This run uses the IHP SG13G2 PDK with a modified .lib file. The gates' delay, capacitance and power values were changed, so the results differ from those of the original IHP SG13G2. The other PDK files (.lef, .gds, wire RC) are unchanged.

File: src/rtl/pwm_multi_pkg.sv
// pwm_multi_pkg: shared definitions for the multi-channel PWM engine.
//   - register address map as seen through the register bridge
//   - CTRL / STATUS bit positions
//   - reset constants
//   - main counter direction type
//   - address-decode helper for the per-channel DUTY block
// Optional feature macro used by the core: PWM_CENTER_ALIGN_EN.
package pwm_multi_pkg;

  localparam logic [7:0] ADDR_CTRL      = 8'h00;
  localparam logic [7:0] ADDR_PSC       = 8'h01;
  localparam logic [7:0] ADDR_PERIOD    = 8'h02;
  localparam logic [7:0] ADDR_DT        = 8'h03;
  localparam logic [7:0] ADDR_STATUS    = 8'h04;
  localparam logic [7:0] ADDR_DUTY_BASE = 8'h10;

  localparam int CTRL_EN_BIT     = 0;
  localparam int CTRL_FORCE_BIT  = 1;
  localparam int CTRL_CENTER_BIT = 2;
  localparam int STATUS_UPD_BIT  = 0;

  localparam logic [15:0] RST_REG    = 16'h0000;
  localparam logic [15:0] RST_PERIOD = 16'hFFFF;

  typedef enum logic {
    DIR_UP   = 1'b0,
    DIR_DOWN = 1'b1
  } cnt_dir_e;

  // True when addr selects DUTY[n].
  function automatic logic duty_hit(input logic [7:0] addr, input int n);
    return addr == (ADDR_DUTY_BASE + 8'(n));
  endfunction

endpackage

File: src/rtl/pwm_deadtime.sv
// pwm_deadtime: dead-time insertion for one complementary output pair.
//   Every edge of raw_i forces both outputs low and (re)loads a countdown
//   with dt_i.  When the countdown expires, a_o follows raw_i and b_o its
//   complement.  Pulses shorter than the dead time are therefore swallowed.
//   With dt_i == 0, b_o is the exact complement of a_o.
// Ports:
//   clk_i   - clock
//   rst_n_i - asynchronous active-low reset (outputs low)
//   raw_i   - unregistered compare result for this channel
//   dt_i    - dead time in clk_i cycles
//   a_o     - high-side output (registered)
//   b_o     - low-side output (registered)
module pwm_deadtime #(
  parameter int DT_WIDTH = 8
) (
  input  logic                clk_i,
  input  logic                rst_n_i,
  input  logic                raw_i,
  input  logic [DT_WIDTH-1:0] dt_i,
  output logic                a_o,
  output logic                b_o
);

  localparam logic [DT_WIDTH-1:0] DT_ONE = DT_WIDTH'(1);

  logic                raw_q_r;
  logic [DT_WIDTH-1:0] dt_cnt_r;
  logic [DT_WIDTH-1:0] dt_cnt_s;
  logic                a_r;
  logic                b_r;
  logic                a_s;
  logic                b_s;

  // Next dead-time count and next output pair.
  always_comb begin
    dt_cnt_s = dt_cnt_r;
    a_s      = raw_i;
    b_s      = ~raw_i;
    if (raw_i != raw_q_r) begin
      // Edge: restart the gap; a zero gap passes the new level straight on.
      dt_cnt_s = dt_i;
      if (dt_i != '0) begin
        a_s = 1'b0;
        b_s = 1'b0;
      end else begin
        a_s = raw_i;
        b_s = ~raw_i;
      end
    end else if (dt_cnt_r != '0) begin
      dt_cnt_s = dt_cnt_r - DT_ONE;
      // The last count of the gap already releases the outputs.
      if (dt_cnt_r != DT_ONE) begin
        a_s = 1'b0;
        b_s = 1'b0;
      end else begin
        a_s = raw_i;
        b_s = ~raw_i;
      end
    end else begin
      dt_cnt_s = '0;
    end
  end

  // Compare register, dead-time counter and output pair registers.
  always_ff @(posedge clk_i or negedge rst_n_i) begin
    if (!rst_n_i) begin
      raw_q_r  <= 1'b0;
      dt_cnt_r <= '0;
      a_r      <= 1'b0;
      b_r      <= 1'b0;
    end else begin
      raw_q_r  <= raw_i;
      dt_cnt_r <= dt_cnt_s;
      a_r      <= a_s;
      b_r      <= b_s;
    end
  end

  assign a_o = a_r;
  assign b_o = b_r;

endmodule

File: src/rtl/pwm_multi_core.sv
// pwm_multi_core: parametrised multi-channel PWM engine behind the register
// bridge.  Shared prescaler and period counter, shadowed PERIOD/DUTY loaded
// at the period boundary, CH_NUM complementary pairs with dead time.
// Optional feature: define PWM_CENTER_ALIGN_EN to make CTRL[2] select an
// up-down (center-aligned) counter; otherwise CTRL[2] reads 0.
// Ports:
//   clk_i     - clock
//   rst_n_i   - asynchronous active-low reset
//   addr_i    - register address
//   wdata_i   - write data
//   wr_en_i   - one-cycle write strobe
//   rd_en_i   - one-cycle read strobe
//   rdata_o   - read data, registered, held until the next read
//   core_en_o - mirror of CTRL.EN
//   update_o  - one-cycle pulse per shadow load event
//   pwm_a_o   - high-side outputs, bit n = channel n
//   pwm_b_o   - low-side outputs, bit n = channel n
module pwm_multi_core
  import pwm_multi_pkg::*;
#(
  parameter int CH_NUM   = 8,
  parameter int WIDTH    = 16,
  parameter int DT_WIDTH = 8
) (
  input  logic              clk_i,
  input  logic              rst_n_i,
  input  logic [7:0]        addr_i,
  input  logic [15:0]       wdata_i,
  input  logic              wr_en_i,
  input  logic              rd_en_i,
  output logic [15:0]       rdata_o,
  output logic              core_en_o,
  output logic              update_o,
  output logic [CH_NUM-1:0] pwm_a_o,
  output logic [CH_NUM-1:0] pwm_b_o
);

  localparam logic [WIDTH-1:0] ONE_W = WIDTH'(1);

  logic                ctrl_en_r;
  logic                force_r;
  logic [WIDTH-1:0]    psc_r;
  logic [WIDTH-1:0]    period_r;
  logic [DT_WIDTH-1:0] dt_r;
  logic                upd_flag_r;
  logic [WIDTH-1:0]    duty_r    [CH_NUM];
  logic [WIDTH-1:0]    period_sh_r;
  logic [WIDTH-1:0]    duty_sh_r [CH_NUM];
`ifdef PWM_CENTER_ALIGN_EN
  logic                ctrl_center_r;
`endif

  logic [WIDTH-1:0]    psc_cnt_r;
  logic [WIDTH-1:0]    psc_cnt_s;
  logic [WIDTH-1:0]    cnt_r;
  logic [WIDTH-1:0]    cnt_s;
  cnt_dir_e            dir_r;
  cnt_dir_e            dir_s;
  logic                wrap_s;
  logic                update_evt_s;
  logic                update_r;

  logic                wr_ctrl_s;
  logic                wr_psc_s;
  logic                wr_period_s;
  logic                wr_dt_s;
  logic                wr_status_s;
  logic [WIDTH-1:0]    duty_rd_s;
  logic [15:0]         rd_s;
  logic [15:0]         rdata_r;
  logic [CH_NUM-1:0]   raw_s;
  logic [CH_NUM-1:0]   dt_a_s;
  logic [CH_NUM-1:0]   dt_b_s;

  assign wr_ctrl_s   = wr_en_i && (addr_i == ADDR_CTRL);
  assign wr_psc_s    = wr_en_i && (addr_i == ADDR_PSC);
  assign wr_period_s = wr_en_i && (addr_i == ADDR_PERIOD);
  assign wr_dt_s     = wr_en_i && (addr_i == ADDR_DT);
  assign wr_status_s = wr_en_i && (addr_i == ADDR_STATUS);

  // Control and timing preload registers; FORCE_UPD is a one-cycle pulse.
  always_ff @(posedge clk_i or negedge rst_n_i) begin
    if (!rst_n_i) begin
      ctrl_en_r     <= 1'b0;
      force_r       <= 1'b0;
      psc_r         <= RST_REG[WIDTH-1:0];
      period_r      <= RST_PERIOD[WIDTH-1:0];
      dt_r          <= RST_REG[DT_WIDTH-1:0];
`ifdef PWM_CENTER_ALIGN_EN
      ctrl_center_r <= 1'b0;
`endif
    end else begin
      force_r <= wr_ctrl_s & wdata_i[CTRL_FORCE_BIT];
      if (wr_ctrl_s) begin
        ctrl_en_r     <= wdata_i[CTRL_EN_BIT];
`ifdef PWM_CENTER_ALIGN_EN
        ctrl_center_r <= wdata_i[CTRL_CENTER_BIT];
`endif
      end
      if (wr_psc_s) begin
        psc_r <= wdata_i[WIDTH-1:0];
      end
      if (wr_period_s) begin
        period_r <= wdata_i[WIDTH-1:0];
      end
      if (wr_dt_s) begin
        dt_r <= wdata_i[DT_WIDTH-1:0];
      end
    end
  end

  // Per-channel DUTY preload registers.
  always_ff @(posedge clk_i or negedge rst_n_i) begin
    if (!rst_n_i) begin
      for (int n = 0; n < CH_NUM; n++) begin
        duty_r[n] <= RST_REG[WIDTH-1:0];
      end
    end else begin
      for (int n = 0; n < CH_NUM; n++) begin
        if (wr_en_i && duty_hit(addr_i, n)) begin
          duty_r[n] <= wdata_i[WIDTH-1:0];
        end
      end
    end
  end

  // Sticky update flag; a set in the same cycle as a clear wins.
  always_ff @(posedge clk_i or negedge rst_n_i) begin
    if (!rst_n_i) begin
      upd_flag_r <= 1'b0;
    end else if (update_evt_s) begin
      upd_flag_r <= 1'b1;
    end else if (wr_status_s && wdata_i[STATUS_UPD_BIT]) begin
      upd_flag_r <= 1'b0;
    end
  end

  // Prescaler and main counter next state; flags the period wrap.
  always_comb begin
    psc_cnt_s = psc_cnt_r;
    cnt_s     = cnt_r;
    dir_s     = dir_r;
    wrap_s    = 1'b0;
    if (!ctrl_en_r || force_r) begin
      psc_cnt_s = '0;
      cnt_s     = '0;
      dir_s     = DIR_UP;
    end else if (psc_cnt_r >= psc_r) begin
      psc_cnt_s = '0;
`ifdef PWM_CENTER_ALIGN_EN
      if (ctrl_center_r) begin
        case (dir_r)
          DIR_UP: begin
            if (cnt_r >= period_sh_r) begin
              // A period of 0 or 1 has no interior down-count values.
              if (period_sh_r <= ONE_W) begin
                cnt_s  = '0;
                wrap_s = 1'b1;
              end else begin
                cnt_s = cnt_r - ONE_W;
                dir_s = DIR_DOWN;
              end
            end else begin
              cnt_s = cnt_r + ONE_W;
            end
          end
          DIR_DOWN: begin
            // Reaching 0 on the way down is the period boundary.
            if (cnt_r <= ONE_W) begin
              cnt_s  = '0;
              dir_s  = DIR_UP;
              wrap_s = 1'b1;
            end else begin
              cnt_s = cnt_r - ONE_W;
            end
          end
          default: begin
            cnt_s = '0;
            dir_s = DIR_UP;
          end
        endcase
      end else begin
        dir_s = DIR_UP;
        if (cnt_r >= period_sh_r) begin
          cnt_s  = '0;
          wrap_s = 1'b1;
        end else begin
          cnt_s = cnt_r + ONE_W;
        end
      end
`else
      dir_s = DIR_UP;
      // >= keeps the counter bounded even if it ever sits above the top.
      if (cnt_r >= period_sh_r) begin
        cnt_s  = '0;
        wrap_s = 1'b1;
      end else begin
        cnt_s = cnt_r + ONE_W;
      end
`endif
    end else begin
      psc_cnt_s = psc_cnt_r + ONE_W;
    end
  end

  assign update_evt_s = wrap_s | force_r;

  // Counter state registers and update pulse.
  always_ff @(posedge clk_i or negedge rst_n_i) begin
    if (!rst_n_i) begin
      psc_cnt_r <= '0;
      cnt_r     <= '0;
      dir_r     <= DIR_UP;
      update_r  <= 1'b0;
    end else begin
      psc_cnt_r <= psc_cnt_s;
      cnt_r     <= cnt_s;
      dir_r     <= dir_s;
      update_r  <= update_evt_s;
    end
  end

  // Shadows follow the preloads while disabled, otherwise load on update.
  always_ff @(posedge clk_i or negedge rst_n_i) begin
    if (!rst_n_i) begin
      period_sh_r <= '0;
      for (int n = 0; n < CH_NUM; n++) begin
        duty_sh_r[n] <= '0;
      end
    end else if (!ctrl_en_r || update_evt_s) begin
      period_sh_r <= period_r;
      for (int n = 0; n < CH_NUM; n++) begin
        duty_sh_r[n] <= duty_r[n];
      end
    end
  end

  // Raw compare per channel; registered inside the dead-time stage.
  always_comb begin
    raw_s = '0;
    for (int n = 0; n < CH_NUM; n++) begin
      raw_s[n] = ctrl_en_r & (cnt_r < duty_sh_r[n]);
    end
  end

  // Read-data multiplexer; unmapped addresses return 0.
  always_comb begin
    duty_rd_s = '0;
    for (int n = 0; n < CH_NUM; n++) begin
      duty_rd_s = duty_rd_s | (duty_hit(addr_i, n) ? duty_r[n] : '0);
    end
    rd_s = 16'h0000;
    case (addr_i)
      ADDR_CTRL: begin
        rd_s[CTRL_EN_BIT] = ctrl_en_r;
`ifdef PWM_CENTER_ALIGN_EN
        rd_s[CTRL_CENTER_BIT] = ctrl_center_r;
`endif
      end
      ADDR_PSC:    rd_s[WIDTH-1:0]    = psc_r;
      ADDR_PERIOD: rd_s[WIDTH-1:0]    = period_r;
      ADDR_DT:     rd_s[DT_WIDTH-1:0] = dt_r;
      ADDR_STATUS: rd_s[STATUS_UPD_BIT] = upd_flag_r;
      default:     rd_s[WIDTH-1:0]    = duty_rd_s;
    endcase
  end

  // Read data register, captured on the read strobe only.
  always_ff @(posedge clk_i or negedge rst_n_i) begin
    if (!rst_n_i) begin
      rdata_r <= 16'h0000;
    end else if (rd_en_i) begin
      rdata_r <= rd_s;
    end
  end

  for (genvar n = 0; n < CH_NUM; n++) begin : g_ch
    pwm_deadtime #(
      .DT_WIDTH (DT_WIDTH)
    ) u_deadtime (
      .clk_i   (clk_i),
      .rst_n_i (rst_n_i),
      .raw_i   (raw_s[n]),
      .dt_i    (dt_r),
      .a_o     (dt_a_s[n]),
      .b_o     (dt_b_s[n])
    );
  end

  // While disabled the low side would sit high on a zero compare; mask both.
  assign pwm_a_o   = dt_a_s & {CH_NUM{ctrl_en_r}};
  assign pwm_b_o   = dt_b_s & {CH_NUM{ctrl_en_r}};
  assign rdata_o   = rdata_r;
  assign core_en_o = ctrl_en_r;
  assign update_o  = update_r;

endmodule
File: config.mk
export PLATFORM = ihp-sg13g2
export DESIGN_NAME = pwm_multi_core
export DESIGN_NICKNAME = d
export VERILOG_FILES = /design/src/rtl/pwm_multi_pkg.sv /design/src/rtl/pwm_deadtime.sv /design/src/rtl/pwm_multi_core.sv
export SDC_FILE = /design/constraint.sdc
export NUM_CORES = 1
export LEC_CHECK = 0
export BUFFER_PORTS_ARGS = -buffer_cell sg13g2_buf_4
export CORE_MARGIN = 20
export CORE_UTILIZATION = 25
export DETAILED_ROUTE_END_ITERATION = 16
export LIB_FILES = /design/modified/sg13g2_stdcell_typ_1p20V_25C.lib
export SETUP_SLACK_MARGIN = 0.1
export SYNTH_ARGS = -nofsm -noshare
export SYNTH_HDL_FRONTEND = slang
export SYNTH_HIERARCHICAL = 1
export SYNTH_SLANG_ARGS = --single-unit
File: constraint.sdc
create_clock -name clk_i -period 4.6 [get_ports clk_i]
set_input_delay 0.23 -clock clk_i [delete_from_list [all_inputs] [get_ports clk_i]]
set_output_delay 0.23 -clock clk_i [all_outputs]
set_load 0.01 [all_outputs]
File: ihp-sg13g2_excerpts/config.mk
# Some lines of ihp-sg13g2/config.mk
# A value set with ?= is a default, which the design's own settings replace.
export DONT_USE_CELLS += \
sg13g2_lgcp_1 \
sg13g2_sighold \
sg13g2_slgcp_1 \
sg13g2_dfrbp_2
export CORE_MARGIN ?= 17.5
export PLACE_DENSITY ?= 0.65
export MIN_ROUTING_LAYER    ?= Metal2
export MAX_ROUTING_LAYER    ?= Metal5
File: ihp-sg13g2_excerpts/tech.lef
# Some lines of ihp-sg13g2/lef/sg13g2_tech.lef
LAYER Metal1
  TYPE ROUTING ;
  DIRECTION HORIZONTAL ;
  PITCH 0.42 ;
  WIDTH 0.16 ;
END Metal1
LAYER Metal2
  TYPE ROUTING ;
  DIRECTION VERTICAL ;
  PITCH 0.48 ;
  WIDTH 0.20 ;
END Metal2
LAYER Metal3
  TYPE ROUTING ;
  DIRECTION HORIZONTAL ;
  PITCH 0.42 ;
  WIDTH 0.20 ;
END Metal3
LAYER Metal4
  TYPE ROUTING ;
  DIRECTION VERTICAL ;
  PITCH 0.48 ;
  WIDTH 0.20 ;
END Metal4
LAYER Metal5
  TYPE ROUTING ;
  DIRECTION HORIZONTAL ;
  PITCH 0.42 ;
  WIDTH 0.20 ;
END Metal5
# Some lines of ihp-sg13g2/lef/sg13g2_stdcell.lef
SITE CoreSite
  CLASS CORE ;
  SIZE 0.48 BY 3.78 ;
END CoreSite
File: ihp-sg13g2_excerpts/setRC.tcl
# Some lines of ihp-sg13g2/setRC.tcl
# kohm/um and pF/um, for estimates until the routed wires are extracted.
set_layer_rc -layer Metal2 -resistance 2.53519E-03 -capacitance 1.69121E-04
set_layer_rc -layer Metal3 -resistance 1.54329E-03 -capacitance 1.82832E-04
set_layer_rc -layer Metal4 -resistance 6.31424E-04 -capacitance 1.66454E-04
set_layer_rc -layer Metal5 -resistance 6.84051E-04 -capacitance 8.57431E-05
set_wire_rc -signal -resistance 2.07259E-03 -capacitance 1.73072E-04
set_wire_rc -clock -resistance 2.48603E-03 -capacitance 1.44812E-04
File: ihp-sg13g2_excerpts/modified/cells.lib
/* modified .lib (not the original values) */
/* Excerpt of the modified library that the flow read. It holds, for a selection of cell families,
   the type with the most total area after synthesis (run 1). It also covers part of the worst setup
   path after layout (run 1). Some of that path's arcs have their delay table, with only the index
   points near the path's slews and loads. Of an arc's conditions, only those that set its delay on
   the path are kept. Further tables are examples, with their first few index points only. Other
   cells, attributes and tables are omitted. */
/* /design/modified/sg13g2_stdcell_typ_1p20V_25C.lib (modified) */
library (sg13g2_stdcell_typ_1p20V_25C) {
  delay_model : table_lookup;
  capacitive_load_unit (1,pf);
  leakage_power_unit : "1pW";
  time_unit : "1ns";
  voltage_unit : "1V";
  nom_voltage : 1.2;
  power_lut_template (POWER_7x7ds1) {
    variable_1 : input_transition_time;
    variable_2 : total_output_net_capacitance;
  }
  lu_table_template (TIMING_DELAY_7x7ds1) {
    variable_1 : input_net_transition;
    variable_2 : total_output_net_capacitance;
  }
  power_lut_template (passive_POWER_7x1ds1) {
    variable_1 : input_transition_time;
  }
  cell (sg13g2_a221oi_1) {
    area : 14.5152;
    pin (Y) {
      direction : "output";
      function : "!((A1*A2)+(B1*B2)+C1)";
      timing () {
        related_pin : "C1";
        timing_sense : negative_unate;
        timing_type : combinational;
        when : "(!A1 * !A2 * B1 * !B2)";
        cell_rise (TIMING_DELAY_7x7ds1) {
          index_1 ("0.0966, 0.174, 0.3294");
          index_2 ("0.001, 0.0234");
          values ( \
            "0.10708, 0.312216", \
            "0.13115, 0.350696", \
            "0.164638, 0.424496" \
          );
        }
      }
    }
    pin (A1) {
      direction : "input";
      capacitance : 0.00361919;
    }
    pin (A2) {
      direction : "input";
      capacitance : 0.00366301;
    }
    pin (B1) {
      direction : "input";
      capacitance : 0.00356793;
    }
    pin (B2) {
      direction : "input";
      capacitance : 0.00368512;
    }
    pin (C1) {
      direction : "input";
      capacitance : 0.0034842;
    }
  }
  cell (sg13g2_a22oi_1) {
    area : 10.8486;
    cell_leakage_power : 172.193;
    pin (Y) {
      direction : "output";
      function : "!((A1*A2)+(B1*B2))";
    }
    pin (A1) {
      direction : "input";
      capacitance : 0.0037864;
    }
    pin (A2) {
      direction : "input";
      capacitance : 0.00377674;
    }
    pin (B1) {
      direction : "input";
      capacitance : 0.0037062;
    }
    pin (B2) {
      direction : "input";
      capacitance : 0.00367878;
    }
  }
  cell (sg13g2_and2_1) {
    area : 9.072;
    cell_leakage_power : 159.628;
    pin (X) {
      direction : "output";
      function : "(A*B)";
      timing () {
        related_pin : "A";
        timing_sense : positive_unate;
        timing_type : combinational;
        cell_rise (TIMING_DELAY_7x7ds1) {
          index_1 ("0.0186, 0.0966, 0.174");
          index_2 ("0.001, 0.0234, 0.039");
          values ( \
            "0.0755791, 0.153993, 0.203815", \
            "0.112275, 0.191799, 0.241534", \
            "0.136357, 0.216822, 0.266815" \
          );
        }
      }
    }
    pin (A) {
      direction : "input";
      capacitance : 0.00264426;
    }
    pin (B) {
      direction : "input";
      capacitance : 0.00263756;
    }
  }
  cell (sg13g2_buf_1) {
    area : 7.2576;
    pin (X) {
      direction : "output";
      function : "A";
      timing () {
        related_pin : "A";
        timing_sense : positive_unate;
        timing_type : combinational;
        cell_rise (TIMING_DELAY_7x7ds1) {
          index_1 ("0.0966, 0.174, 0.3294");
          index_2 ("0.0234, 0.039, 0.0648");
          values ( \
            "0.20295, 0.26231, 0.359978", \
            "0.232259, 0.291506, 0.389339", \
            "0.275677, 0.334813, 0.432204" \
          );
        }
      }
    }
    pin (A) {
      direction : "input";
      capacitance : 0.00301031;
    }
  }
  cell (sg13g2_buf_8) {
    area : 23.5872;
    cell_leakage_power : 1766.36;
    pin (X) {
      direction : "output";
      function : "A";
    }
    pin (A) {
      direction : "input";
      capacitance : 0.0113925;
    }
  }
  cell (sg13g2_dfrbpq_1) {
    area : 48.9888;
    cell_leakage_power : 1005.72;
    pin (Q) {
      direction : "output";
      function : "IQ";
      timing () {
        related_pin : "CLK";
        timing_sense : non_unate;
        timing_type : rising_edge;
        cell_fall (TIMING_DELAY_7x7ds1) {
          index_1 ("0.0186, 0.0966");
          index_2 ("0.001, 0.0234, 0.039");
          values ( \
            "0.195942, 0.26558, 0.309538", \
            "0.243705, 0.313503, 0.357636" \
          );
        }
      }
    }
    pin (CLK) {
      direction : "input";
      capacitance : 0.00315744;
      internal_power () {
        rise_power (passive_POWER_7x1ds1) {
          index_1 ("0.0186, 0.0966, 0.174");
          values ( \
            "0.00927931, 0.00895482, 0.008977" \
          );
        }
      }
    }
    pin (D) {
      direction : "input";
      capacitance : 0.00161837;
    }
    pin (RESET_B) {
      direction : "input";
      capacitance : 0.00579879;
    }
    ff (IQ,IQN) {
      clear : "RESET_B'";
      clocked_on : "CLK";
      next_state : "D";
    }
  }
  cell (sg13g2_inv_1) {
    area : 5.4432;
    cell_leakage_power : 91.9847;
    pin (Y) {
      direction : "output";
      function : "!(A)";
      timing () {
        related_pin : "A";
        timing_sense : negative_unate;
        timing_type : combinational;
        cell_rise (TIMING_DELAY_7x7ds1) {
          index_1 ("0.0186, 0.0966");
          index_2 ("0.001, 0.0234, 0.039");
          values ( \
            "0.0281736, 0.116309, 0.175548", \
            "0.0545718, 0.174509, 0.236109" \
          );
        }
      }
    }
    pin (A) {
      direction : "input";
      capacitance : 0.00335492;
    }
  }
  cell (sg13g2_mux2_1) {
    area : 18.144;
    cell_leakage_power : 337.484;
    pin (X) {
      direction : "output";
      function : "(!S*A0)+(S*A1)";
      timing () {
        related_pin : "A0";
        timing_sense : positive_unate;
        timing_type : combinational;
        cell_rise (TIMING_DELAY_7x7ds1) {
          index_1 ("0.0186, 0.0966, 0.174");
          index_2 ("0.001, 0.0234");
          values ( \
            "0.0692086, 0.131073", \
            "0.100319, 0.162475", \
            "0.121489, 0.184428" \
          );
        }
      }
      internal_power () {
        related_pin : "S";
        rise_power (POWER_7x7ds1) {
          index_1 ("0.0186, 0.0966");
          index_2 ("0.001, 0.0234, 0.039");
          values ( \
            "0.0110737, 0.011538, 0.0115715", \
            "0.0109622, 0.011403, 0.0114743" \
          );
        }
      }
    }
    pin (A0) {
      direction : "input";
      capacitance : 0.00364252;
    }
    pin (A1) {
      direction : "input";
      capacitance : 0.00377884;
    }
    pin (S) {
      direction : "input";
      capacitance : 0.00661591;
    }
  }
  cell (sg13g2_nand2_1) {
    area : 7.2576;
    cell_leakage_power : 186.052;
    pin (Y) {
      direction : "output";
      function : "!(A*B)";
    }
    pin (A) {
      direction : "input";
      capacitance : 0.00357855;
    }
    pin (B) {
      direction : "input";
      capacitance : 0.00369287;
    }
  }
  cell (sg13g2_nand2b_1) {
    area : 9.072;
    pin (Y) {
      direction : "output";
      function : "!(!A_N*B)";
      timing () {
        related_pin : "A_N";
        timing_sense : positive_unate;
        timing_type : combinational;
        cell_fall (TIMING_DELAY_7x7ds1) {
          index_1 ("0.0966, 0.174");
          index_2 ("0.001, 0.0234, 0.039");
          values ( \
            "0.0787322, 0.158934, 0.212248", \
            "0.0953172, 0.175766, 0.229081" \
          );
        }
      }
    }
    pin (A_N) {
      direction : "input";
      capacitance : 0.0027803;
    }
    pin (B) {
      direction : "input";
      capacitance : 0.00375146;
    }
  }
  cell (sg13g2_nor2_1) {
    area : 7.2576;
    cell_leakage_power : 150.921;
    pin (Y) {
      direction : "output";
      function : "!(A+B)";
    }
    pin (A) {
      direction : "input";
      capacitance : 0.00334475;
    }
    pin (B) {
      direction : "input";
      capacitance : 0.00321097;
    }
  }
  cell (sg13g2_nor3_1) {
    area : 9.072;
    pin (Y) {
      direction : "output";
      function : "!(A+B+C)";
      timing () {
        related_pin : "B";
        timing_sense : negative_unate;
        timing_type : combinational;
        cell_fall (TIMING_DELAY_7x7ds1) {
          index_1 ("0.174, 0.3294, 0.6408");
          index_2 ("0.001, 0.0234");
          values ( \
            "0.066389, 0.147596", \
            "0.0860017, 0.197029", \
            "0.111637, 0.26903" \
          );
        }
      }
    }
    pin (A) {
      direction : "input";
      capacitance : 0.00331208;
    }
    pin (B) {
      direction : "input";
      capacitance : 0.00332449;
    }
    pin (C) {
      direction : "input";
      capacitance : 0.00318864;
    }
  }
  cell (sg13g2_o21ai_1) {
    area : 9.072;
    cell_leakage_power : 309.002;
    pin (Y) {
      direction : "output";
      function : "!((A1+A2)*B1)";
      timing () {
        related_pin : "A1";
        timing_sense : negative_unate;
        timing_type : combinational;
        cell_rise (TIMING_DELAY_7x7ds1) {
          index_1 ("0.0186, 0.0966, 0.174");
          index_2 ("0.001, 0.0234");
          values ( \
            "0.0922413, 0.308605", \
            "0.131581, 0.353324", \
            "0.15716, 0.391596" \
          );
        }
      }
      internal_power () {
        related_pin : "B1";
        rise_power (POWER_7x7ds1) {
          index_1 ("0.0186, 0.0966, 0.174");
          index_2 ("0.001, 0.0234, 0.039");
          values ( \
            "0.00262373, 0.00341938, 0.00340757", \
            "0.00238613, 0.00305371, 0.00311408", \
            "0.00261584, 0.0028296, 0.00304085" \
          );
        }
      }
    }
    pin (A1) {
      direction : "input";
      capacitance : 0.00354013;
    }
    pin (A2) {
      direction : "input";
      capacitance : 0.00350763;
    }
    pin (B1) {
      direction : "input";
      capacitance : 0.00337011;
    }
  }
  cell (sg13g2_or4_1) {
    area : 14.5152;
    cell_leakage_power : 242.013;
    pin (X) {
      direction : "output";
      function : "(A+B+C+D)";
      timing () {
        related_pin : "A";
        timing_sense : positive_unate;
        timing_type : combinational;
        cell_rise (TIMING_DELAY_7x7ds1) {
          index_1 ("0.0186, 0.0966");
          index_2 ("0.001, 0.0234");
          values ( \
            "0.074305, 0.15091", \
            "0.121693, 0.19813" \
          );
        }
      }
    }
    pin (A) {
      direction : "input";
      capacitance : 0.00261373;
    }
    pin (B) {
      direction : "input";
      capacitance : 0.00252212;
    }
    pin (C) {
      direction : "input";
      capacitance : 0.00248903;
    }
    pin (D) {
      direction : "input";
      capacitance : 0.00240611;
    }
  }
  cell (sg13g2_xnor2_1) {
    area : 14.5152;
    cell_leakage_power : 405.115;
    pin (Y) {
      direction : "output";
      function : "!(A^B)";
    }
    pin (A) {
      direction : "input";
      capacitance : 0.00713967;
    }
    pin (B) {
      direction : "input";
      capacitance : 0.00646215;
    }
  }
  cell (sg13g2_xor2_1) {
    area : 14.5152;
    pin (X) {
      direction : "output";
      function : "(A^B)";
      timing () {
        related_pin : "A";
        timing_sense : positive_unate;
        timing_type : combinational;
        when : "!B";
        cell_rise (TIMING_DELAY_7x7ds1) {
          index_1 ("0.3294, 0.6408");
          index_2 ("0.001, 0.0234, 0.039");
          values ( \
            "0.226544, 0.401794, 0.521845", \
            "0.296347, 0.473875, 0.593639" \
          );
        }
      }
    }
    pin (A) {
      direction : "input";
      capacitance : 0.00729649;
    }
    pin (B) {
      direction : "input";
      capacitance : 0.00652222;
    }
  }
}
Results with the modified .lib:
Use of the excerpt's cells after synthesis (run 1)

Cells by type:

| library cell     | number | area (um^2) |
|---|---|---|
| dfrbpq_1         | 452    | 22,142.9 |
| mux2_1           | 253    | 4,590.4 |
| o21ai_1          | 202    | 1,832.5 |
| nand2_1          | 189    | 1,371.7 |
| a22oi_1          | 103    | 1,117.4 |
| nor2_1           | 149    | 1,081.4 |
| a221oi_1         | 63     | 914.5 |
| buf_8            | 31     | 731.2 |
| inv_1            | 125    | 680.4 |
| nand2b_1         | 75     | 680.4 |
| buf_1            | 92     | 667.7 |
| or4_1            | 26     | 377.4 |
| nor3_1           | 35     | 317.5 |
| xnor2_1          | 21     | 304.8 |
| and2_1           | 27     | 244.9 |
| xor2_1           | 16     | 232.2 |
| other types (22) | 375    | 4,209.4 |
| total            | 2,234  | 41,496.9 |

Worst setup path after layout (run 1), arc by arc

With extracted wires. A load is pins plus wire; the timer also models wire resistance, so a delay can differ from the table's value at that load.

Path kind: reg2reg
Launch clock arrival: 0.5047 ns

Arc by arc:

| library cell | timing arc | edge in and out | input wire delay (ns) | input slew (ns) | fanout | load (pF) | arc delay (ns) | arrival at the output (ns) |
|---|---|---|---|---|---|---|---|---|
| dfrbpq_1     | CLK -> Q   | rise -> fall    | 0.0000                | 0.0356          | 6      | 0.0273    | 0.2867         | 0.7915 |
| buf_1        | A -> X     | fall -> fall    | 0.0002                | 0.1134          | 7      | 0.0324    | 0.2266         | 1.0183 |
| nand2b_1     | A_N -> Y   | fall -> fall    | 0.0002                | 0.1444          | 2      | 0.0078    | 0.1135         | 1.1320 |
| o21ai_1      | A2 -> Y    | fall -> rise    | 0.0000                | 0.0523          | 1      | 0.0048    | 0.1357         | 1.2677 |
| a22oi_1      | B1 -> Y    | rise -> fall    | 0.0000                | 0.1213          | 1      | 0.0058    | 0.1123         | 1.3800 |
| a221oi_1     | C1 -> Y    | fall -> rise    | 0.0000                | 0.1180          | 2      | 0.0126    | 0.2218         | 1.6018 |
| nor3_1       | B -> Y     | rise -> fall    | 0.0002                | 0.2635          | 1      | 0.0047    | 0.0938         | 1.6958 |
| o21ai_1      | A2 -> Y    | fall -> rise    | 0.0000                | 0.0641          | 1      | 0.0109    | 0.2027         | 1.8986 |
| o21ai_1      | B1 -> Y    | rise -> fall    | 0.0002                | 0.2051          | 1      | 0.0055    | 0.1300         | 2.0288 |
| a221oi_1     | B2 -> Y    | fall -> rise    | 0.0001                | 0.1020          | 1      | 0.0138    | 0.3030         | 2.3319 |
| nor4_1       | A -> Y     | rise -> fall    | 0.0003                | 0.2782          | 1      | 0.0043    | 0.1122         | 2.4444 |
| o21ai_1      | A1 -> Y    | fall -> rise    | 0.0000                | 0.0754          | 4      | 0.0225    | 0.3317         | 2.7761 |
| xor2_1       | A -> X     | rise -> rise    | 0.0005                | 0.3461          | 4      | 0.0229    | 0.4015         | 3.1781 |
| buf_1        | A -> X     | rise -> rise    | 0.0002                | 0.3194          | 8      | 0.0374    | 0.3256         | 3.5039 |
| buf_1        | A -> X     | rise -> rise    | 0.0000                | 0.2156          | 5      | 0.0291    | 0.2651         | 3.7691 |
| a221oi_1     | C1 -> Y    | rise -> fall    | 0.0003                | 0.1702          | 1      | 0.0084    | 0.1130         | 3.8824 |
| a21oi_2      | B1 -> Y    | fall -> rise    | 0.0001                | 0.1290          | 1      | 0.0024    | 0.0927         | 3.9752 |

Arrival time: 3.9752 ns
Required time: 4.9486 ns
Setup slack: 0.9734 ns

Results with the modified .lib:
==> results of run 1 <==
[worst max-delay path by stage]
stage | from | endpoint | slack, ps | cells after the start
after detailed placement | cnt_r[1] | g_ch[6].u_deadtime/dt_cnt_r[6] | 990 | 15
after global placement | cnt_r[0] | g_ch[3].u_deadtime/dt_cnt_r[6] | 1050 | 16
final | cnt_r[0] | g_ch[3].u_deadtime/dt_cnt_r[6] | 970 | 16
after global routing | cnt_r[4] | g_ch[0].u_deadtime/dt_cnt_r[5] | 710 | 14
after CTS | cnt_r[1] | g_ch[6].u_deadtime/dt_cnt_r[6] | 990 | 15
after floorplan | cnt_r[6] | g_ch[2].u_deadtime/dt_cnt_r[6] | 1900 | 15
[through the flow]
stage | instances | setup slack, ps | power, mW | util (%)
global route | 2487 | 711.9 | 10.39 | 28.15
global placement | 2387 | 1053 | 6.563 | 25.73
finish | 2487 | 973.5 | 10.07 | 28.15
CTS | 2487 | 992.9 | 10.08 | 28.15
floorplan | 2234 | 1903 | 6.255 | -
detailed placement | 2387 | 989.5 | 6.591 | 25.73
[power by group]
| group | internal, mW | total (mW) | switching (mW) |
|---|---|---|---|
| Sequential | 4.96 | 5.28 | 0.318 |
| Clock | 2.07 | 3.51 | 1.43 |
| Combinational | 0.658 | 1.28 | 0.621 |
[cell families (layout without fill, tap and decap cells)]
kind of cell / count (synthesis) / after routing / synth area share (%)
AO/OA/AOI/OAI: 495 / 495 / 12.42
AND/OR/NAND/NOR: 697 / 697 / 14.88
XOR/XNOR: 37 / 37 / 1.294
flip-flops: 452 / 452 / 53.36
multiplexers: 269 / 269 / 11.83
buffers and inverters: 284 / 537 / 6.218
[cells in the mapped netlist, types with 21 or more instances]
cell type	number	area share (%)
a22oi_1	103	2.7
and2_1	27	0.59
a221oi_1	63	2.2
inv_1	125	1.6
dfrbpq_1	452	53
nor2_1	149	2.6
nor4_1	32	0.84
buf_1	92	1.6
xnor2_1	21	0.73
nor2b_1	61	1.3
a21oi_1	94	2.1
nand2_1	189	3.3
nor3_1	35	0.77
nand3_1	27	0.59
nand4_1	28	0.73
o21ai_1	202	4.4
mux2_1	253	11
buf_2	21	0.46
or4_1	26	0.91
buf_8	31	1.8
a21o_1	24	0.73
nand2b_1	75	1.6
[layout by cell type (no fill, tap or decap), types with 61 or more instances in the layout]
cell type and count:
o21ai_1 202, inv_1 125, buf_4 62, buf_16 81, nor2b_1 61, a22oi_1 103
mux2_1 253, nand2_1 189, nand2b_1 75, nor2_1 149, a21oi_1 94, a221oi_1 63
dfrbpq_1 452, buf_1 239
[registers in the layout, indices dropped and copies added, names as in the netlist, 8 cells and up]
name	cells
dt_r	8
g_ch.u_deadtime/raw_q_r	8
duty_sh_r	128
rdata_o	16
g_ch.u_deadtime/dt_cnt_r	64
psc_r	16
g_ch.u_deadtime/b_o	8
period_sh_r	16
cnt_r	16
psc_cnt_r	16
duty_r	128
period_r	16
g_ch.u_deadtime/a_o	8
[tightest hold or removal path, cell delays in order]
cell and delay, ps:
buf_4 110, nand2b_1 90, nor2_1 80, and4_1 120
[per-layer routing]
layer	track usage [%]	up-vias	part of all wire, %
Metal1	-	8734	-
Metal4	0.2756	0	4.3
Metal3	9.754	504	48
Metal5	0	-	0
Metal2	12.80	8072	48
[layout make-up]
cell class,instances,area (um2)
Multi-Input combinational cell,1498,16780
Fill cell,10795,118300
Sequential cell,452,22140
Inverter,128,723.9
Timing Repair Buffer,327,3016
Clock buffer,81,3674
Clock inverter,1,10.89
[what timing repair did]
action                                  CTS  global route
hold buffers                             18             0
endpoints found under the setup margin    0             0
endpoints found under the hold margin    48             0
==> metrics.txt, run 1 <==
# TYPE chip_impl_metric gauge
chip_impl_info{name="run_status",value="finished with violations"} 1
chip_impl_info{name="failed_checks",value="fanout limit"} 1
chip_impl_metric{name="max_freq",unit="MHz"} 275.7
chip_impl_metric{name="globalRouteOverflowTotal",unit=""} 0
chip_impl_metric{name="dr_total_vias",unit=""} 17310
chip_impl_metric{name="max_fanout_violation_count",unit=""} 1
chip_impl_metric{name="finish.net_count",unit=""} 2509
chip_impl_info{name="timing.hold.worst.start",value="addr_i[2]"} 1
chip_impl_metric{name="maxSlewViolCount",unit=""} 0
chip_impl_metric{name="clock_latency",unit="ps"} 520
chip_impl_metric{name="synth_seq_cells",unit=""} 452
chip_impl_metric{name="cts.repair.resized",unit=""} 0
chip_impl_info{name="tritoncts",value="done"} 1
chip_impl_info{name="end_point_of_the_worst_hold_path",value="force_r"} 1
chip_impl_metric{name="core_area",unit="mm2"} 0.1646
chip_impl_info{name="timing.critical_path.max_delay_family",value="compound AO/OA/AOI/OAI gates"} 1
chip_impl_metric{name="metal4RoutedLength",unit="um"} 3753
chip_impl_metric{name="hold_viol_final",unit=""} 0
chip_impl_metric{name="area_of_the_die",unit="mm2"} 0.2002
chip_impl_metric{name="vias_in_the_first_global_route",unit=""} 17347
chip_impl_info{name="timing.rr.start",value="cnt_r[0]"} 1
chip_impl_info{name="hold_path_class",value="input pin to register"} 1
chip_impl_metric{name="worst_hold_check_slack",unit="ps"} 158.8
chip_impl_info{name="ys_dominant_reg_cell",value="dfrbpq_1"} 1
chip_impl_metric{name="vdd_ir_drop_max",unit="uV"} 11510
chip_impl_info{name="endpoint_kind",value="register"} 1
chip_impl_metric{name="critical_path_required",unit="ps"} 4950
chip_impl_metric{name="synth_sequential_area_ratio",unit="%"} 53.36
chip_impl_metric{name="nWellTaps",unit=""} 0
chip_impl_metric{name="cts_max_level",unit=""} 4
chip_impl_metric{name="grt_antenna_before_repair",unit=""} 0
chip_impl_metric{name="postRouteWirelength",unit="um"} 88270
chip_impl_metric{name="synthesis.instances",unit=""} 2234
chip_impl_metric{name="crit_path_max_incr_delay",unit="ps"} 400
chip_impl_metric{name="detail_route.first_pass.iterations",unit=""} 5
chip_impl_metric{name="leakage",unit="nW"} 12690
chip_impl_metric{name="detail_route.drc_violations",unit=""} 0
chip_impl_metric{name="syn_avg_cell_area",unit="um2"} 18.58
chip_impl_metric{name="maxCapViolCount",unit=""} 0
chip_impl_metric{name="grt_pass1_wl",unit="um"} 131400
chip_impl_metric{name="clock_path_buffers",unit=""} 3
chip_impl_metric{name="post_drt_via_cell_ratio",unit=""} 6.960
chip_impl_metric{name="gp_congestion",unit=""} 0.4909
chip_impl_metric{name="buffers_inverters_on_critical_path",unit=""} 3
chip_impl_metric{name="drt-metal2-wl",unit="um"} 42050
chip_impl_metric{name="detailed_place_hpwl",unit="um"} 69570
chip_impl_metric{name="clk_pin_slew_worst_paths",unit="ps"} 40
chip_impl_metric{name="layout-drive-gt1-share",unit="%"} 7.760
chip_impl_metric{name="largest_net_degree_at_the_start_of_global_routing",unit=""} 17
chip_impl_metric{name="route.detailed.wl_per_inst",unit="um"} 35.49
chip_impl_metric{name="postSynthNetCount",unit=""} 2262
chip_impl_metric{name="worstPathArrival",unit="ps"} 3980
chip_impl_metric{name="setup-tns-final",unit="ps"} 0
chip_impl_metric{name="post_synth_instance_area",unit="mm2"} 0.04150
chip_impl_info{name="worst_reg2reg_path_endpoint",value="g_ch[3].u_deadtime/dt_cnt_r[6]"} 1
chip_impl_info{name="criticalPathCategory",value="register to register"} 1
chip_impl_info{name="crit_path_start_kind",value="register"} 1
chip_impl_metric{name="ys_warn_count",unit=""} 11
chip_impl_metric{name="post-route-period-util",unit="%"} 78.84
chip_impl_metric{name="final_cell_area",unit="mm2"} 0.04635
chip_impl_metric{name="die_w",unit="um"} 447.4
chip_impl_metric{name="track_usage",unit="%"} 5.638
chip_impl_metric{name="critical_path.max_fanout",unit=""} 8
chip_impl_metric{name="rows",unit=""} 107
chip_impl_info{name="cts.root.buffer_cell",value="buf_16"} 1
chip_impl_metric{name="initial_core_utilization",unit="%"} 25.21
chip_impl_metric{name="finalSetupViolCount",unit=""} 0
chip_impl_metric{name="insertedDiodeCount",unit=""} 0
chip_impl_metric{name="num_io_pins",unit=""} 62
chip_impl_metric{name="drt-initial-drc-count",unit=""} 1139
chip_impl_info{name="path_common_cell",value="o21ai_1"} 1
chip_impl_metric{name="worstHoldPathCells",unit=""} 4
chip_impl_metric{name="power-per-cell-area",unit="mW/mm2"} 217.3
chip_impl_metric{name="postCtsSetupBuffers",unit=""} 0
chip_impl_metric{name="timing.reg2reg.worst_path_depth",unit=""} 16
chip_impl_metric{name="max_slew_margin",unit="%"} 69.66
chip_impl_metric{name="portBuffers",unit=""} 61
chip_impl_metric{name="finClkSkew",unit="ps"} 16.24
chip_impl_metric{name="tightestPinTransition",unit="ps"} 760.7
chip_impl_metric{name="cts_buffers",unit=""} 74
chip_impl_metric{name="metal3_wirelength",unit="um"} 42470
chip_impl_metric{name="synth_cell_type_count",unit=""} 38
chip_impl_metric{name="final.min_clock_period",unit="ps"} 3627
chip_impl_metric{name="reg2reg_slack",unit="ps"} 970
chip_impl_info{name="critical_path.cell_chain",value="buf_1 > nand2b_1 > o21ai_1 > a22oi_1 > a221oi_1 > nor3_1 > o21ai_1 > o21ai_1 > a221oi_1 > nor4_1 > o21ai_1 > xor2_1 > buf_1 > buf_1 > a221oi_1 > a21oi_2"} 1
chip_impl_metric{name="synthToLayoutAreaGrowth",unit="%"} 11.67
chip_impl_info{name="grt_setup_unrepaired",value="false"} 1
chip_impl_metric{name="die-height",unit="um"} 447.4
chip_impl_metric{name="postRouteAntennaNets",unit=""} 0
chip_impl_metric{name="placed_cell_area",unit="mm2"} 0.04237
chip_impl_metric{name="clkSinkCount",unit=""} 452
chip_impl_info{name="slowest_stage",value="xor2_1"} 1
Note: power is estimated with default switching activity, not from simulation.
==> run 2, diff against run 1 <==
==> constraint.sdc (replaced) <==
create_clock -name clk_i -period 3.6 [get_ports clk_i]
set_input_delay 0.18 -clock clk_i [delete_from_list [all_inputs] [get_ports clk_i]]
set_output_delay 0.18 -clock clk_i [all_outputs]
set_load 0.01 [all_outputs]
Results with the modified .lib:
==> metrics.txt, run 2 (synthesis results as in run 1) <==
# TYPE chip_impl_metric gauge
chip_impl_metric{name="layout.filler_cells",unit=""} 10733
chip_impl_metric{name="detail_route.drc_violations",unit=""} 0
chip_impl_info{name="critical_path.cell_chain",value="inv_8 > buf_2 > a221oi_1 > a221oi_1 > o21ai_1 > a221oi_1 > o21ai_1 > a221oi_1 > nor3_2 > buf_1 > buf_1 > mux2_1"} 1
chip_impl_metric{name="globalRouteOverflowTotal",unit=""} 0
chip_impl_info{name="cts.root.buffer_cell",value="buf_16"} 1
chip_impl_metric{name="clock_power_share",unit="%"} 34.7
chip_impl_metric{name="cts_max_level",unit=""} 4
chip_impl_metric{name="max_slew_margin",unit="%"} 76.90
chip_impl_metric{name="largest_net_degree_at_the_start_of_global_routing",unit=""} 17
chip_impl_metric{name="detail_route.first_pass.iterations",unit=""} 5
chip_impl_metric{name="nWellTaps",unit=""} 0
chip_impl_metric{name="tightestPinTransition",unit="ps"} 579.3
chip_impl_metric{name="grt_pass1_wl",unit="um"} 136500
chip_impl_metric{name="cts_buffers",unit=""} 74
chip_impl_metric{name="maxCapViolCount",unit=""} 0
chip_impl_metric{name="initial_core_utilization",unit="%"} 25.21
chip_impl_metric{name="vias_in_the_first_global_route",unit=""} 17998
chip_impl_info{name="run_status",value="finished with violations"} 1
chip_impl_metric{name="power.switching_fraction",unit="%"} 23.67
chip_impl_metric{name="gp_congestion",unit=""} 0.4990
chip_impl_metric{name="leakage",unit="nW"} 12680
chip_impl_metric{name="postRouteWirelength",unit="um"} 91510
chip_impl_metric{name="power-per-cell-area",unit="mW/mm2"} 275.9
chip_impl_metric{name="finalSetupViolCount",unit=""} 0
chip_impl_metric{name="grt_antenna_before_repair",unit=""} 0
chip_impl_metric{name="netSwitchingPower",unit="mW"} 3.054
chip_impl_info{name="leading_cell_type_in_the_layout_fill_and_taps_excluded",value="dfrbpq_1"} 1
chip_impl_metric{name="post_drt_via_cell_ratio",unit=""} 6.981
chip_impl_metric{name="p_int",unit="mW"} 9.837
chip_impl_metric{name="die_w",unit="um"} 447.4
chip_impl_metric{name="vdd_ir_drop_max",unit="uV"} 7497
chip_impl_metric{name="num_io_pins",unit=""} 62
chip_impl_metric{name="core_area",unit="mm2"} 0.1646
chip_impl_metric{name="post-route-period-util",unit="%"} 90.67
chip_impl_info{name="most-common-layout-cells",value="452 x dfrbpq_1, 253 x mux2_1, 243 x buf_1, 202 x o21ai_1, 189 x nand2_1"} 1
chip_impl_info{name="failed_checks",value="fanout limit"} 1
chip_impl_metric{name="clkSinkCount",unit=""} 452
chip_impl_metric{name="postRouteAntennaNets",unit=""} 0
chip_impl_metric{name="final.min_clock_period",unit="ps"} 3264
chip_impl_info{name="grt_setup_unrepaired",value="false"} 1
chip_impl_metric{name="clock_latency",unit="ps"} 510
chip_impl_metric{name="critical_path.max_fanout",unit=""} 8
chip_impl_metric{name="die-height",unit="um"} 447.4
chip_impl_metric{name="layout-drive-gt1-share",unit="%"} 8.954
chip_impl_info{name="end_point_of_the_worst_hold_path",value="upd_flag_r"} 1
chip_impl_metric{name="reg2reg_slack",unit="ps"} 340
chip_impl_metric{name="rows",unit=""} 107
chip_impl_info{name="slowest_stage",value="dfrbpq_1"} 1
chip_impl_metric{name="finClkSkew",unit="ps"} 8.848
chip_impl_metric{name="dr_total_vias",unit=""} 17621
chip_impl_metric{name="drt-initial-drc-count",unit=""} 1174
chip_impl_metric{name="maxSlewViolCount",unit=""} 0
chip_impl_info{name="crit_path_start_kind",value="register"} 1
chip_impl_info{name="endpoint_kind",value="register"} 1
chip_impl_info{name="worst_reg2reg_path_endpoint",value="duty_sh_r[4]"} 1
chip_impl_metric{name="max_freq",unit="MHz"} 306.4
chip_impl_metric{name="crit_path_max_incr_delay",unit="ps"} 420
chip_impl_info{name="tritoncts",value="done"} 1
chip_impl_metric{name="detailed_place_hpwl",unit="um"} 71880
chip_impl_metric{name="critical_path_required",unit="ps"} 3970
chip_impl_metric{name="worstHoldPathCells",unit=""} 6
chip_impl_metric{name="worstPathArrival",unit="ps"} 3630
chip_impl_metric{name="portBuffers",unit=""} 61
chip_impl_info{name="largestRegisters",value="duty_r: 128 flops, duty_sh_r: 128 flops, g_ch.u_deadtime/dt_cnt_r: 64 flops"} 1
chip_impl_metric{name="route.detailed.wl_per_inst",unit="um"} 36.26
chip_impl_metric{name="area_of_the_die",unit="mm2"} 0.2002
chip_impl_info{name="path_common_cell",value="a221oi_1"} 1
chip_impl_info{name="timing.rr.start",value="cnt_r[1]"} 1
chip_impl_info{name="criticalPathCategory",value="register to register"} 1
chip_impl_metric{name="combinationalPowerShare",unit="%"} 13.0
chip_impl_metric{name="setup-tns-final",unit="ps"} 0
chip_impl_metric{name="max_fanout_violation_count",unit=""} 1
chip_impl_metric{name="synthToLayoutAreaGrowth",unit="%"} 12.70
chip_impl_metric{name="seqPwrFrac",unit="%"} 52.3
chip_impl_metric{name="finish.net_count",unit=""} 2546
chip_impl_metric{name="timing.reg2reg.worst_path_depth",unit=""} 12
chip_impl_metric{name="track_usage",unit="%"} 5.861
chip_impl_metric{name="hold_viol_final",unit=""} 0
chip_impl_info{name="timing.hold.worst.start",value="addr_i[2]"} 1
chip_impl_metric{name="p_total",unit="mW"} 12.90
chip_impl_metric{name="clk_pin_slew_worst_paths",unit="ps"} 40
chip_impl_metric{name="clock_path_buffers",unit=""} 3
chip_impl_info{name="hold_path_class",value="input pin to register"} 1
chip_impl_metric{name="insertedDiodeCount",unit=""} 0
==> run 2: worst max-delay path by stage <==
stage / from / to / slack, ps / depth (start not counted)
final: cnt_r[1] / duty_sh_r[4] / 340 / 12
after floorplan: cnt_r[6] / g_ch[2].u_deadtime/dt_cnt_r[6] / 900 / 15
after global placement: duty_sh_r[48] / g_ch[4].u_deadtime/dt_cnt_r[6] / 270 / 14
after detailed placement: cnt_r[1] / g_ch[4].u_deadtime/dt_cnt_r[6] / 240 / 14
after CTS: cnt_r[2] / g_ch[4].u_deadtime/dt_cnt_r[6] / 170 / 13
after global routing: cnt_r[9] / g_ch[1].u_deadtime/dt_cnt_r[4] / 110 / 13
==> run 2: repair_timing <==
action                                  4_1_cts  5_1_grt
hold buffers                                 20        0
endpoints found under the hold margin        51        0
gates resized for setup                       0        6
setup buffers                                 0       14
endpoints found under the setup margin        0       56
==> run 2: final cells by class <==
cell class	count	area [um2]	share of cell area [%]
clock buffers	81	3674	7.855
multi-input cells	1498	16780	35.88
clock inverters	1	10.89	0.02327
repair buffers	364	3436	7.347
inverters	128	725.8	1.552
flip-flops and latches	452	22140	47.34
==> run 2: metal layers <==
layer / routed length (um) / share of wire (%) / vias to the layer above / GRT usage [%]
Metal1: - / - / 8806 / -
Metal2: 43370 / 47 / 8273 / 13.36
Metal3: 44200 / 48 / 531 / 10.17
Metal4: 3830 / 4.2 / 11 / 0.1927
Metal5: 108 / 0.12 / - / 0
==> run 2: power by group through the flow <==
stage / logic, mW / registers [mW] / clock network (mW)
after floorplan: 1.31 / 6.68 / 0
after global placement: 1.62 / 6.79 / 0
after detailed placement: 1.64 / 6.80 / 0
after CTS: 1.66 / 6.74 / 4.49
after global routing: 1.84 / 6.80 / 4.68
final: 1.68 / 6.75 / 4.48
==> run 2: critical path, delay by kind of cell, from the launching register on <==
kind | cells | cell delay, ps
buffers and inverters | 4 | 990
AND/OR/NAND/NOR | 1 | 250
multiplexers | 1 | 190
AO/OA/AOI/OAI | 6 | 1270
flip-flops | 1 | 420
==> run 2: stage by stage <==
step | hold WS (ps) | std cells | setup WS, ps | area, um2 | util, %
finish | 95.40 | 2524 | 335.9 | 46770 | 28.41
global route | 25.21 | 2524 | 108.8 | 46770 | 28.41
CTS | 4.119 | 2510 | 166.5 | 46650 | 28.34
detailed placement | 355.9 | 2408 | 235.4 | 42640 | 25.90
global placement | 352.0 | 2408 | 273.8 | 42640 | 25.90
floorplan | 272.2 | 2234 | 902.7 | 41500 | -
